## src/rtl/fifo_pkg.sv

```systemverilog
// Shared types and defaults for the syn_fifo read-side streamer.
// Contents: default word width, output buffer depth, occupancy state encoding,
// and a helper that turns an occupancy state into an entry count.
package fifo_pkg;

    localparam int unsigned DEF_DATA_WIDTH = 8;
    localparam int unsigned DEF_BUF_DEPTH  = 2;

    typedef enum logic [1:0] {
        OCC_EMPTY = 2'd0,
        OCC_ONE   = 2'd1,
        OCC_TWO   = 2'd2
    } occ_e;

    // Number of buffered entries represented by an occupancy state.
    function automatic logic [1:0] occ_count(input occ_e occ);
        return 2'(occ);
    endfunction

endpackage

```

## src/rtl/stream_skid_buf.sv

```systemverilog
// Two-entry output buffer with an occupancy FSM.
// Ports:
//   clk, reset  - clock, asynchronous active-high reset
//   push, din   - write din into the buffer tail
//   pop         - head consumed by the sink this cycle
//   flush       - discard all buffered entries (wins over push/pop)
//   valid, data - registered head of buffer
//   occ         - current occupancy state
module stream_skid_buf
    import fifo_pkg::*;
#(
    parameter int unsigned DATA_WIDTH = DEF_DATA_WIDTH
) (
    input  logic                  clk,
    input  logic                  reset,
    input  logic                  push,
    input  logic                  pop,
    input  logic                  flush,
    input  logic [DATA_WIDTH-1:0] din,
    output logic                  valid,
    output logic [DATA_WIDTH-1:0] data,
    output occ_e                  occ
);

    occ_e                  state;
    occ_e                  state_nxt;
    logic [DATA_WIDTH-1:0] head;
    logic [DATA_WIDTH-1:0] head_nxt;
    logic [DATA_WIDTH-1:0] tail;
    logic [DATA_WIDTH-1:0] tail_nxt;

    // State and storage registers.
    always_ff @(posedge clk or posedge reset) begin
        if (reset) begin
            state <= OCC_EMPTY;
            head  <= '0;
            tail  <= '0;
        end else begin
            state <= state_nxt;
            head  <= head_nxt;
            tail  <= tail_nxt;
        end
    end

    // Occupancy transitions; head only changes when a new word becomes head.
    always_comb begin
        state_nxt = state;
        head_nxt  = head;
        tail_nxt  = tail;
        if (flush) begin
            state_nxt = OCC_EMPTY;
        end else begin
            case (state)
                OCC_EMPTY: begin
                    // pop cannot occur here: valid is low while empty
                    if (push) begin
                        state_nxt = OCC_ONE;
                        head_nxt  = din;
                    end
                end
                OCC_ONE: begin
                    if (push && pop) begin
                        head_nxt = din;
                    end else if (push) begin
                        state_nxt = OCC_TWO;
                        tail_nxt  = din;
                    end else if (pop) begin
                        state_nxt = OCC_EMPTY;
                    end
                end
                OCC_TWO: begin
                    // read issue never leaves a word in flight while full,
                    // but keep ordering correct if push and pop coincide
                    if (pop) begin
                        head_nxt = tail;
                        if (push) begin
                            tail_nxt = din;
                        end else begin
                            state_nxt = OCC_ONE;
                        end
                    end
                end
                default: begin
                    state_nxt = OCC_EMPTY;
                end
            endcase
        end
    end

    assign valid = (state != OCC_EMPTY);
    assign data  = head;
    assign occ   = state;

endmodule

```

## src/rtl/fifo_rd_streamer.sv

```systemverilog
// Drain stage for syn_fifo: issues read strobes, absorbs the FIFO's one-cycle
// registered read latency and presents words on a valid/ready stream at up to
// one word per clock. Never strobes an empty FIFO; at most two words are ever
// held outside the FIFO (buffered plus in flight).
// Ports:
//   clk, reset            - clock, asynchronous active-high reset
//   flush                 - drop buffered and in-flight words, no strobe this cycle
//   fifo_empty, fifo_data - syn_fifo status and read data (valid cycle after strobe)
//   fifo_rd_cs, fifo_rd_en- read strobe (combinational, identical signals)
//   m_valid, m_ready, m_data - output stream
//   word_cnt              - words accepted by the sink (FIFO_RD_STATS_EN only)
// Build option: define FIFO_RD_STATS_EN to add the word_cnt port and counter.
module fifo_rd_streamer
    import fifo_pkg::*;
#(
    parameter int unsigned DATA_WIDTH = DEF_DATA_WIDTH,
    parameter int unsigned BUF_DEPTH  = DEF_BUF_DEPTH
) (
    input  logic                  clk,
    input  logic                  reset,
    input  logic                  flush,
    input  logic                  fifo_empty,
    input  logic [DATA_WIDTH-1:0] fifo_data,
    output logic                  fifo_rd_cs,
    output logic                  fifo_rd_en,
    output logic                  m_valid,
    input  logic                  m_ready,
    output logic [DATA_WIDTH-1:0] m_data
`ifdef FIFO_RD_STATS_EN
    ,
    output logic [31:0]           word_cnt
`endif
);

    localparam int unsigned OUT_W     = 3;
    localparam logic [OUT_W-1:0] OCC_LIMIT = OUT_W'(BUF_DEPTH);

    occ_e             occ;
    logic             inflight;
    logic             pop;
    logic             push;
    logic             rd;
    logic [OUT_W-1:0] outstanding;

    assign pop  = m_valid && m_ready;
    // A word returning during flush belongs to the discarded stream.
    assign push = inflight && !flush;

    // Words that will sit outside the FIFO after this edge, before any new strobe.
    assign outstanding = OUT_W'(occ_count(occ)) + OUT_W'(inflight) - OUT_W'(pop);
    assign rd = !reset && !fifo_empty && !flush && (outstanding < OCC_LIMIT);

    assign fifo_rd_en = rd;
    assign fifo_rd_cs = rd;

    // One-cycle read latency tracker.
    always_ff @(posedge clk or posedge reset) begin
        if (reset) begin
            inflight <= 1'b0;
        end else begin
            inflight <= rd;
        end
    end

    stream_skid_buf #(
        .DATA_WIDTH (DATA_WIDTH)
    ) u_buf (
        .clk   (clk),
        .reset (reset),
        .push  (push),
        .pop   (pop),
        .flush (flush),
        .din   (fifo_data),
        .valid (m_valid),
        .data  (m_data),
        .occ   (occ)
    );

`ifdef FIFO_RD_STATS_EN
    localparam int unsigned CNT_W = 32;
    logic [CNT_W-1:0] word_cnt_q;

    // Accepted-word counter; wraps naturally, flush does not touch it.
    always_ff @(posedge clk or posedge reset) begin
        if (reset) begin
            word_cnt_q <= '0;
        end else if (pop) begin
            word_cnt_q <= word_cnt_q + CNT_W'(1);
        end
    end

    assign word_cnt = word_cnt_q;
`endif

endmodule

```

## config.mk

```make
export PLATFORM = ihp-sg13g2
export DESIGN_NAME = fifo_rd_streamer
export DESIGN_NICKNAME = d
export VERILOG_FILES = /design/src/rtl/fifo_pkg.sv /design/src/rtl/stream_skid_buf.sv /design/src/rtl/fifo_rd_streamer.sv
export SDC_FILE = /design/constraint.sdc
export NUM_CORES = 1
export LEC_CHECK = 0
export ABC_CLOCK_PERIOD_IN_PS = 2600
export BUFFER_PORTS_ARGS = -buffer_cell sg13g2_buf_4
export CAP_MARGIN = 20
export CORE_AREA = 18 18 81 84
export DETAILED_ROUTE_END_ITERATION = 8
export DIE_AREA = 0 0 99 102
export GPL_ROUTABILITY_DRIVEN = 0
export GPL_TIMING_DRIVEN = 0
export PLACE_DENSITY_LB_ADDON = 0.1
export SYNTH_ARGS = -nofsm -noshare
export SYNTH_HDL_FRONTEND = slang
export SYNTH_HIERARCHICAL = 1
export SYNTH_SLANG_ARGS = --single-unit
```

## constraint.sdc

```tcl
create_clock -name clk -period 2.6 [get_ports clk]
set_input_delay 0.13 -clock clk [delete_from_list [all_inputs] [get_ports clk]]
set_output_delay 0.13 -clock clk [all_outputs]
set_load 0.02 [all_outputs]
```

# After elaboration in Yosys (flattened, before gate mapping)
# Index checks and enable logic that the tools add are counted.
# W data, S select, Z words.
# op_classes
reduce_logical	16
bitwise	1
eq_ne	11
mux	16
shifts	0
n_mul	0
n_lt_le_gt_ge	1
add_sub_neg	2
div	0
# ops
cell	n
$mux W8	6
$pmux W8 S3	1
$pmux W8 S2	1
$mux W2	7
$reduce_and A5 Y1	2
$ne A3 B3 Y1 const B	3
$logic_and A1 B1 Y1	6
$pmux W2 S3	1
$ne A2 B1 Y1 const B	2
$ne A2 B2 Y1 const B	2
$ne A4 B3 Y1 const B	1
$reduce_and A4 Y1	1
$reduce_bool A2 Y1	2
$add A2 B1 Y3	1
$logic_not A1 Y1	3
$lt A3 B2 Y1 const B	1
$ne A3 B2 Y1 const B	1
$reduce_bool A3 Y1	1
$sub A3 B1 Y3	1
$eq A2 B1 Y1 const B	1
$eq A2 B2 Y1 const B	1
$logic_not A2 Y1	1
$not A1 Y1	1
# totals
ramBits	0
mem_count	0
elab_cells	51
ff_bits	19
latch_bits	0
inputBits	13
rom_bits	0

# Longest topological paths before layout
# Gate-level depths: netlist of the first run.
# logic_depth
word_depth	7
ltp_mapped	8
depth_no_buf	8

# Hierarchy
# The synthesis of the first run kept the hierarchy.
# by_module_without_submodules
module	seq_area_each_um2	cells_each	area_per_inst_um2	n_inst
stream_skid_buf	881.8	68	1560.3	1
fifo_rd_streamer	49.0	12	154.2	1

# Worst setup path after synthesis of the first run
# Ideal clock, no wire load.
# synth_path
path_type	reg-to-reg
from	register u_buf.state[1], in the netlist u_buf/occ[1]
to	register u_buf.head[0], in the netlist u_buf/data[0]
setup_time_ps	122
arrival_ps	1176
path_stages_with_launch	9
setup_slack_ps	1302
required_time_ps	2478
path_cell_list	dfrbpq_1 -> inv_1 -> nand2_1 -> nand2_2 -> inv_1 -> mux2_1 -> a22oi_1 -> nor2_2 -> mux2_1
# synth_between
elab_chain_len	5
elab_cells_between_ends	12
cone_classes	eq/ne (5); mux (1); reduce/logical (6)
# synth_lines
element	line_no	rtl
from (decl)	stream_skid_buf.sv:25	occ_e state;
from (signal assigned)	stream_skid_buf.sv:39	state <= state_nxt;
$reduce_bool A2 Y1 *	stream_skid_buf.sv:90	assign valid = (state != OCC_EMPTY);
net m_valid	fifo_rd_streamer.sv:26	output logic m_valid,
$logic_and A1 B1 Y1 *	fifo_rd_streamer.sv:45	assign pop = m_valid && m_ready;
net pop	fifo_rd_streamer.sv:40	logic pop;
$logic_and A1 B1 Y1	stream_skid_buf.sv:62	if (push && pop) begin
$ne A2 B1 Y1 (no line)	n/a	
$reduce_and A5 Y1 (no line) *	n/a	
to (signal assigned)	stream_skid_buf.sv:40	head <= head_nxt;
to (decl)	stream_skid_buf.sv:27	logic [DATA_WIDTH-1:0] head;
# The timed path passes the listed nets; every way through them passes the cells marked *.
# A chain may end at the register's enable or synchronous reset.

# Final worst setup path of the first run
# layout_path
from	register u_buf.state[1], in the netlist u_buf/occ[1]
to	register u_buf.head[2], in the netlist u_buf/data[2]
# layout_between
elab_chain_len	5
elab_cells_between_ends	12
cone_classes	eq/ne (5); mux (1); reduce/logical (6)
# layout_lines
element	line_no
$reduce_bool A2 Y1 *	stream_skid_buf.sv:90
$logic_and A1 B1 Y1 *	fifo_rd_streamer.sv:45
net pop	fifo_rd_streamer.sv:40
$logic_and A1 B1 Y1	stream_skid_buf.sv:62
$ne A2 B1 Y1 (no line)	n/a
$reduce_and A5 Y1 (no line) *	n/a
# Marked as above.

==> results.md, run 1 <==
- Row count: 17
- Post-synth cell types: 21
- Wirelength, routed: 2.86 mm
- Synth warnings: 4
- Worst-Margin Slew: 0.270 ns
- Max-slew headroom: 0.892
- Hold Crit Class: in2reg
- # resized after CTS: 0
- Setup TNS: 0 ns
- Post-CTS Setup Inserts: 0
- Final critical-path required period: 1.53 ns
- Avg Inst Size Synth: 21.4 um2
- Core Region: 4010 um2
- Final Core Density: 0.533
- Clock Tree Buf Depth: 2
- Routed wl Metal4: 0 um
- Ranking of synthesized cells by area: dfrbpq_1, mux2_1, nand2b_1, o21ai_1, a22oi_1
- DRT antenna net count: 0
- Synth top area share: 0.543
- Pre-CTS setup slack: 1.09 ns
- Starting Density: 0.428
- DPL Wire Length: 2.21 mm
- Worst Path Class, Setup: reg2reg
- Num CTS Buffers: 5
- Crit path capture type: flip-flop
- Leak Pwr: 0.129 uW
- Final setup viols: 0
- WP data required: 2.67 ns
- Sequential share of the synthesized area: 0.543
- Status: completed
- Well-tap cell count: 0
- Ratio of cells with drive above 1 in the final layout: 0.298
- Startpoint Class: flip-flop
- Clock-pin slew on the worst setup and hold paths: 0.06 ns
- Hold path startpoint: flush
- Final hold slack: 0.0861 ns
- I/O Pins: 24
- Worst Path Arrival: 1.60 ns
- Die H: 102 um
- Max Fclk: 652 MHz
- Metal2 WL: 1.64 mm
- Area leader, netlist: dfrbpq_1
- Layout Skew: 0.0102 ns
- Cell count after synthesis: 80
- Crit. Startpoint: u_buf/occ[1]
- Ant diodes: 0
- WL Metal3: 1.23 mm
- CTS Sinks: 19
- Drt pass-1 iters: 2
- RR Startpoint: u_buf/occ[1]
- Die area: 10100 um2
- Final period utilization: 0.590
- Worst-path fanout max: 8
- First-pass GRT wire length: 4.54 mm
- CTS tree: done
- Drt initial violations: 13
- Slew Viols, Final: 0
- Peak VDD IR: 0.00512 V
- Largest net degree at the start of global routing: 9
- Syn Nets: 93
- PwrDens: 313 nW/um2
- Die W: 99 um
- Vias in the first global route: 706
- Fin. Hold Viols: 0
- Vias: 652
- Clock Latency Late Sink: 0.19 ns
- Synthesis-to-layout area growth: 24.6%
- Synthesized area: 1710 um2
- H-tree depth: 2
- CTS root buf: buf_2
- Buffers on Ports: 23
- Post-CTS Hold Buffers: 0
- # nets final: 128
- Drt wl/cell: 25.1 um
- GR Overflow Total: 0
- RSZ-0062 raised after global routing: false
- Via-to-Cell Ratio: 5.72
- Max_cap viols: 0
- #FFs+latches synth: 19
- DRC: 0
- Setup slack after layout: 1.07 ns
- Max-fanout violation count: 0
- Initial antenna violation count: 0
- GR Util All Layers: 0.0430
==> flip-flops by register name, indices dropped and copies added (netlist names) <==
name	cells
u_buf/data	8
inflight	1
u_buf/tail	8
u_buf/occ	2
==> metrics by stage <==
step / cells / power, uW / cell area (um2)
after floorplan: 80 / 515 / 1710
after global placement: 103 / 576 / 2050
after detailed placement: 108 / 579 / 2080
after CTS: 114 / 678 / 2140
after global routing: 114 / 698 / 2140
final: 114 / 669 / 2140
==> routing by layer <==
layer	track usage	share of wire
Metal5	0	0
Metal4	0	0
Metal3	0.0710	0.43
Metal2	0.104	0.57
==> cells in the mapped netlist <==
cell type and instances:
dfrbpq_1 19, nor2_2 1, buf_2 1, nand2_2 2
nand2b_1 5, mux2_1 25, and4_1 1, nor3_1 2
a21oi_1 1, buf_1 1, nand2_1 2, o21ai_1 4
a22oi_1 3, inv_4 1, nor2b_1 1, nor2_1 2
inv_1 5, and3_1 1, nor2b_2 1, and2_1 1
or4_1 1
==> final cells by class <==
| class | count | area (um2) |
|---|---|---|
| inverter | 6 | 38.1 |
| clock inverter | 1 | 5.44 |
| multi-input combinational | 53 | 729 |
| buffer | 2 | 16.3 |
| timing repair buffer | 28 | 370 |
| sequential | 19 | 931 |
| clock buffer | 5 | 45.4 |
| fill | 229 | 1870 |
==> path summary, 6_finish.rpt <==
check	end	slack, ns	depth (start not counted)
worst max-delay path	u_buf/data[2]	1.07	9
worst min-delay path	u_buf/occ[1]	0.09	2
worst max register to register	u_buf/data[2]	1.07	9
worst min register to register	u_buf/tail[2]	0.32	1
max in group asynchronous	u_buf/tail[2]	1.92	4
min in group asynchronous	inflight	0.14	2
==> cells in the final DEF, fill, tap and decap left out <==
cell type	instances
and4_1	1
buf_4	23
buf_1	6
nand2_1	2
nand2_2	2
nor2_2	1
inv_4	1
and2_1	1
nor2_1	2
nor2b_1	1
a22oi_1	3
dfrbpq_1	19
a21oi_1	1
mux2_1	25
inv_1	6
nor2b_2	1
o21ai_1	4
buf_2	6
nand2b_1	5
and3_1	1
or4_1	1
nor3_1	2
==> critical path, cell delays in order, from the launching register on <==
cell	delay (ns)
dfrbpq_1	0.22
buf_1	0.17
inv_1	0.09
nand2_1	0.08
nand2_2	0.08
inv_1	0.12
mux2_1	0.12
a22oi_1	0.07
nor2_2	0.24
mux2_1	0.21
==> where the power goes <==
group / switching (uW) / total, uW / internal, uW
clock network: 59.9 / 99.4 / 39.4
logic: 44.9 / 110 / 65.3
registers: 13.7 / 459 / 446
==> cells by family after synthesis <==
kind of cell / synth area share
AOI/OAI and AO/OA: 0.0454
buffers and inverters: 0.0317
DFF: 0.543
muxes: 0.265
and+or+nand+nor: 0.115
No activity file was read; power rests on OpenSTA's default activity.
==> run 2, diff against run 1 <==
--- a/config.mk
+++ b/config.mk
@@ -5,7 +5,7 @@
 export SDC_FILE = /design/constraint.sdc
 export NUM_CORES = 1
 export LEC_CHECK = 0
-export ABC_CLOCK_PERIOD_IN_PS = 2600
+export ABC_CLOCK_PERIOD_IN_PS = 1400
 export BUFFER_PORTS_ARGS = -buffer_cell sg13g2_buf_4
 export CAP_MARGIN = 20
 export CORE_AREA = 18 18 81 84
==> constraint.sdc (replaced) <==
create_clock -name clk -period 1.4 [get_ports clk]
set_input_delay 0.07 -clock clk [delete_from_list [all_inputs] [get_ports clk]]
set_output_delay 0.07 -clock clk [all_outputs]
set_load 0.02 [all_outputs]
==> run 2 against run 1 <==
Clock power up 86%. Design area rose by 2.0%. Global-route usage hardly changed. Setup slack got worse by 0.94 ns. Maximum frequency grew 20%. Die area stayed put. Register-to-register slack got worse by 0.94 ns. Cell count rose by 1.8%. Sequential power up 86%. Combinational power is 87% higher. Non-clock buffer count increased by 2. Utilization rose by 1.1 points. Critical endpoint unchanged. Largest power group unchanged.
==> results.md, run 2 (synthesized netlist as in run 1, its figures left out) <==
- Hold path endpoint: u_buf/occ[1]
- WP data required: 1.47 ns
- Hold path startpoint: flush
- DRC: 0
- DPL Wire Length: 2.21 mm
- Setup TNS: 0 ns
- Final hold slack: 0.0258 ns
- First-pass GRT wire length: 4.56 mm
- Die H: 102 um
- Slew Viols, Final: 0
- Drt wl/cell: 24.6 um
- Metal3 Track Usage GR: 0.0702
- CTS root buf: buf_2
- Synthesis-to-layout area growth: 27.1%
- Slowest stage delay, CP: 0.22 ns
- Metal2 WL: 1.62 mm
- Wirelength, routed: 2.86 mm
- Vias: 669
- Worst Path Class, Setup: reg2reg
- Startpoint Class: flip-flop
- I/O Pins: 24
- Ant diodes: 0
- Num CTS Buffers: 5
- Final setup viols: 0
- GR Overflow Total: 0
- Layout Skew: 0.00968 ns
- RSZ-0062 raised after global routing: false
- Worst Hold Depth: 2
- Max-fanout violation count: 0
- Leak Pwr: 0.128 uW
- Max_cap viols: 0
- Busiest grt layer: Metal2
- CP cell instances: buf_4, inv_1, nand2_1, nand2_2, inv_2, mux2_1, a22oi_1, nor2_2, buf_2, mux2_1
- Tot Pwr: 1240 uW
- Drt initial violations: 16
- Max Fclk: 785 MHz
- Die area: 10100 um2
- # nets final: 130
- Worst-path fanout max: 8
- GRT Metal4 Usage: 0
- Commonest non-fill, non-tap cell in the layout: mux2_1
- Die W: 99 um
- Post-CTS Hold Buffers: 0
- Final critical-path required period: 1.27 ns
- Row count: 17
- Crit path capture type: flip-flop
- Worst-Margin Slew: 0.242 ns
- Metal2 Usage GRT: 0.104
- Ratio of cells with drive above 1 in the final layout: 0.336
- Most common cell on crit path: mux2_1
- Drt pass-1 iters: 2
- Peak VDD IR: 0.00952 V
- Most frequent cells in the layout: mux2_1, buf_4, dfrbpq_1
- Vias in the first global route: 716
- RR Startpoint: u_buf/occ[1]
- Fin. Hold Viols: 0
- Critical-path top delay cell: dfrbpq_2
- Clock Latency Late Sink: 0.19 ns
- Hold Crit Class: in2reg
- Worst Path Arrival: 1.34 ns
- Well-tap cell count: 0
- H-tree depth: 2
- Initial antenna violation count: 0
- Core Region: 4010 um2
- Max-slew headroom: 0.903
- Largest net degree at the start of global routing: 9
- Reg2Reg Depth: 10
- Final period utilization: 0.910
- Buffers on Ports: 23
- GR Util All Layers: 0.0429
- Setup slack after layout: 0.126 ns
- Status: completed
- Starting Density: 0.428
- Via-to-Cell Ratio: 5.77
- Clock-pin slew on the worst setup and hold paths: 0.06 ns
- Clock Tree Buf Depth: 2
- R2r setup slk: 0.13 ns
- DRT antenna net count: 0
- CTS tree: done
- PwrDens: 571 nW/um2
- Routed wl Metal4: 0 um
- CTS Sinks: 19
- WL Metal3: 1.24 mm
- Pre-CTS setup slack: -0.113 ns
- Worst reg2reg endpoint: u_buf/data[2]
[run 2: cell types whose count changed in the layout (fill, tap and decap cells not counted), sizes merged]
cell  change
buf       +2
[run 2: worst max path at each step]
stage / slack (ns) / to / from / depth (start not counted)
finish: 0.13 / u_buf/data[2] / u_buf/occ[1] / 10
global route: 0.02 / fifo_rd_en / u_buf/occ[1] / 8
CTS: 0.03 / u_buf/data[2] / u_buf/occ[1] / 10
detailed placement: -0.11 / u_buf/data[3] / u_buf/occ[1] / 9
global placement: -0.006 / u_buf/data[5] / u_buf/occ[1] / 8
floorplan: 0.10 / u_buf/data[0] / u_buf/occ[1] / 8
[run 2: layout make-up]
cell class | count | area (um2)
plain buffers | 2 | 16.3
clock buffers | 5 | 45.4
clock inverters | 1 | 5.44
fillers | 221 | 1830
inverters | 6 | 39.9
multi-input cells | 53 | 729
flip-flops and latches | 19 | 933
repair buffers | 30 | 410
[run 2: layer usage]
metal | part of all wire | vias up
Metal2 | 0.57 | 302
Metal1 | - | 367
Metal4 | 0 | 0
Metal3 | 0.43 | 0
Metal5 | 0 | -
[run 2: per-stage QoR]
| step | util | area (um2) | cells |
|---|---|---|---|
| final | 0.543 | 2180 | 116 |
| after global routing | 0.543 | 2180 | 116 |
| after CTS | 0.541 | 2170 | 116 |
| after detailed placement | 0.520 | 2080 | 108 |
| after global placement | 0.511 | 2050 | 103 |
| after floorplan | - | 1710 | 80 |
[run 2: timing repair]
item | 4_1_cts | 5_1_grt
setup buffers | 2 | 0
pin swaps | 1 | 0
setup endpoints to repair | 16 | 17
resized for setup | 1 | 3
[run 2: report_power, final]
| group | total, uW | internal [uW] | switching (uW) |
|---|---|---|---|
| Sequential | 853 | 828 | 25.5 |
| Combinational | 206 | 123 | 83.6 |
| Clock | 185 | 73.2 | 112 |
| Total | 1240 | 1020 | 221 |
[run 2: worst max-delay path, delay by kind of cell (launching register included)]
kind                   cells  cell delay [ns]
muxes                      2             0.26
DFF                        1             0.22
buffers and inverters      4             0.36
AOI/OAI and AO/OA          1             0.07
and+or+nand+nor            3             0.25
==> run 3, diff against run 2 <==
--- a/config.mk
+++ b/config.mk
@@ -5,12 +5,12 @@
 export SDC_FILE = /design/constraint.sdc
 export NUM_CORES = 1
 export LEC_CHECK = 0
+export ABC_AREA = 1
 export ABC_CLOCK_PERIOD_IN_PS = 1400
 export BUFFER_PORTS_ARGS = -buffer_cell sg13g2_buf_4
 export CAP_MARGIN = 20
-export CORE_AREA = 18 18 81 84
+export CORE_UTILIZATION = 49
 export DETAILED_ROUTE_END_ITERATION = 8
-export DIE_AREA = 0 0 99 102
 export GPL_ROUTABILITY_DRIVEN = 0
 export GPL_TIMING_DRIVEN = 0
 export PLACE_DENSITY_LB_ADDON = 0.1
==> run 3 against run 2 <==
Routed wire length is 19% higher. Combinational power up 14%. Synthesized cell count increased by 83%. Register-to-register slack gained 0.03 ns. Critical path type unchanged. Critical endpoint is now u_buf/occ[1]. Largest cell class unchanged.
==> results.md, run 3 <==
- Status: completed
- Post-synth cell types: 17
- Worst reg2reg endpoint: u_buf/occ[1]
- R2r setup slk: 0.15 ns
- Num CTS Buffers: 5
- Syn Nets: 159
- WP data required: 1.47 ns
- Clock-pin slew on the worst setup and hold paths: 0.06 ns
- PwrDens: 532 nW/um2
- Most frequent cells in the layout: nand2_1, buf_4, nand3_1
- Final critical-path required period: 1.25 ns
- Initial antenna violation count: 0
- H-tree depth: 2
- CTS tree: done
- Hold path endpoint: u_buf/tail[1]
- Leak Pwr: 0.102 uW
- Cell count after synthesis: 146
- Drt pass-1 iters: 4
- Avg Inst Size Synth: 13.4 um2
- Wirelength, routed: 3.41 mm
- Worst Path Class, Setup: reg2reg
- Max-slew headroom: 0.914
- CTS root buf: buf_2
- Ratio of cells with drive above 1 in the final layout: 0.266
- Vias: 978
- Final non-filler cell area: 2420 um2
- Via-to-Cell Ratio: 5.32
- Die H: 98.2 um
- Final period utilization: 0.890
- Worst Hold Depth: 3
- Starting Density: 0.514
- Startpoint Class: flip-flop
- Largest net degree at the start of global routing: 9
- Crit path capture type: flip-flop
- Slowest stage delay, CP: 0.22 ns
- Peak VDD IR: 0.00711 V
- Most common library cells after synthesis: nand2_1, dfrbpq_1, nand3_1
- Hold path startpoint: fifo_data[1]
- RSZ-0062 raised after global routing: false
- Family with the most delay on the worst path: simple AND/OR/NAND/NOR gates
- Clock Tree Buf Depth: 2
- Most common cell in the netlist: nand2_1
- Sequential share of the synthesized area: 0.476
- CTS Sinks: 19
- DPL Wire Length: 2.75 mm
- Max_cap viols: 0
- #FFs+latches synth: 19
- First-pass GRT wire length: 5.59 mm
- Max Fclk: 803 MHz
- Fin. Hold Viols: 0
- Ranking of synthesized cells by area: dfrbpq_1, nand2_1, nand3_1, o21ai_1, inv_1
- Layout Skew: 0.00970 ns
- Max-fanout violation count: 0
- Synth warnings: 4
- Worst Path Arrival: 1.32 ns
- Drt wl/cell: 18.5 um
- Final setup viols: 0
- Synthesized area: 1950 um2
- Buf+Inv Stages, Crit Path: 2
- Clock Latency Late Sink: 0.19 ns
- Worst-path fanout max: 8
- Placed instance area: 2350 um2
- Ant diodes: 0
- Core Region: 3800 um2
- Synth top area share: 0.476
- Hold Crit Class: in2reg
- Well-tap cell count: 0
- Vias in the first global route: 980
- GR Util All Layers: 0.0561
- Die W: 98.2 um
- Area leader, netlist: dfrbpq_1
- Drt initial violations: 39
- I/O Pins: 24
- Setup TNS: 0 ns
- Reg2Reg Depth: 7
- Buffers on Ports: 23
- Row count: 16
- Synthesis-to-layout area growth: 23.9%
- Die area: 9630 um2
- DRC: 0
- Fin cells: 184
- Commonest non-fill, non-tap cell in the layout: nand2_1
- # nets final: 198
- DRT antenna net count: 0
- Critical-path top delay cell: buf_1
- CP cell instances: nor2b_1, inv_1, nor2_1, buf_1, and2_1, nand3_1, nand2_1
- Main synth FF type: dfrbpq_1
- RR Startpoint: inflight
- GR Overflow Total: 0
- Worst-Margin Slew: 0.216 ns
- Slew Viols, Final: 0
- DP Cell Count: 177
[run 3: worst register-to-register path: stages (launching register included)]
cell	delay (ns)
dfrbpq_1	0.21
nor2b_1	0.19
inv_1	0.08
nor2_1	0.15
buf_1	0.22
and2_1	0.13
nand3_1	0.09
nand2_1	0.05
[run 3: cells by family (layout without fill, tap and decap cells)]
logic type / count (synthesis) / in the layout / synth area share
simple gates: 91 / 91 / 0.383
xor+xnor: 1 / 1 / 0.00743
flops: 19 / 19 / 0.476
buf+inv: 23 / 61 / 0.0771
compound gates: 12 / 12 / 0.0557
[run 3: routing by layer]
metal	vias to the layer above	GRT usage	wire, um
Metal2	419	0.135	1760
Metal3	14	0.0944	1580
Metal4	0	0	73
Metal1	545	-	-
Metal5	-	0	0
[run 3: how the worst max path moves through the flow]
stage,cells past startpoint,end,from
after global placement,6,u_buf/tail[7],inflight
after floorplan,11,u_buf/data[0],u_buf/occ[1]
after detailed placement,12,u_buf/data[5],u_buf/occ[1]
after global routing,12,u_buf/data[7],u_buf/occ[1]
after CTS,12,u_buf/data[5],u_buf/occ[1]
final,7,u_buf/occ[1],inflight
[run 3: cell type report]
class,count,area (um2)
Inverter,18,109
Clock buffer,5,45.4
Sequential cell,19,934
Fill cell,201,1380
Multi-Input combinational cell,104,873
Buffer,5,41.7
Clock inverter,1,5.44
Timing Repair Buffer,32,412
[run 3: per-stage QoR]
stage / utilization / hold WS [ns] / total power [uW] / setup slack, ns
4_1_cts: 0.630 / 0.0228 / 1300 / 0.0400
3_3_place_gp: 0.602 / 0.228 / 1100 / 0.165
5_1_grt: 0.636 / 0.0241 / 1350 / 0.0299
2_1_floorplan: - / 0.126 / 983 / 0.281
3_5_place_dp: 0.617 / 0.233 / 1110 / 0.0609
6_report: 0.636 / 0.0446 / 1290 / 0.154
[run 3: report_power, final]
| part | total [uW] | switching (uW) | internal [uW] |
|---|---|---|---|
| sequential | 864 | 25.8 | 838 |
| clock | 190 | 117 | 73.2 |
| combinational | 234 | 115 | 119 |
[run 3: repair_timing]
item                                    4_1_cts  5_1_grt
hold buffers                                  0        1
setup buffers                                 0        0
resized for setup                             0        4
endpoints found under the hold margin         0        1
endpoints found under the setup margin        0       16
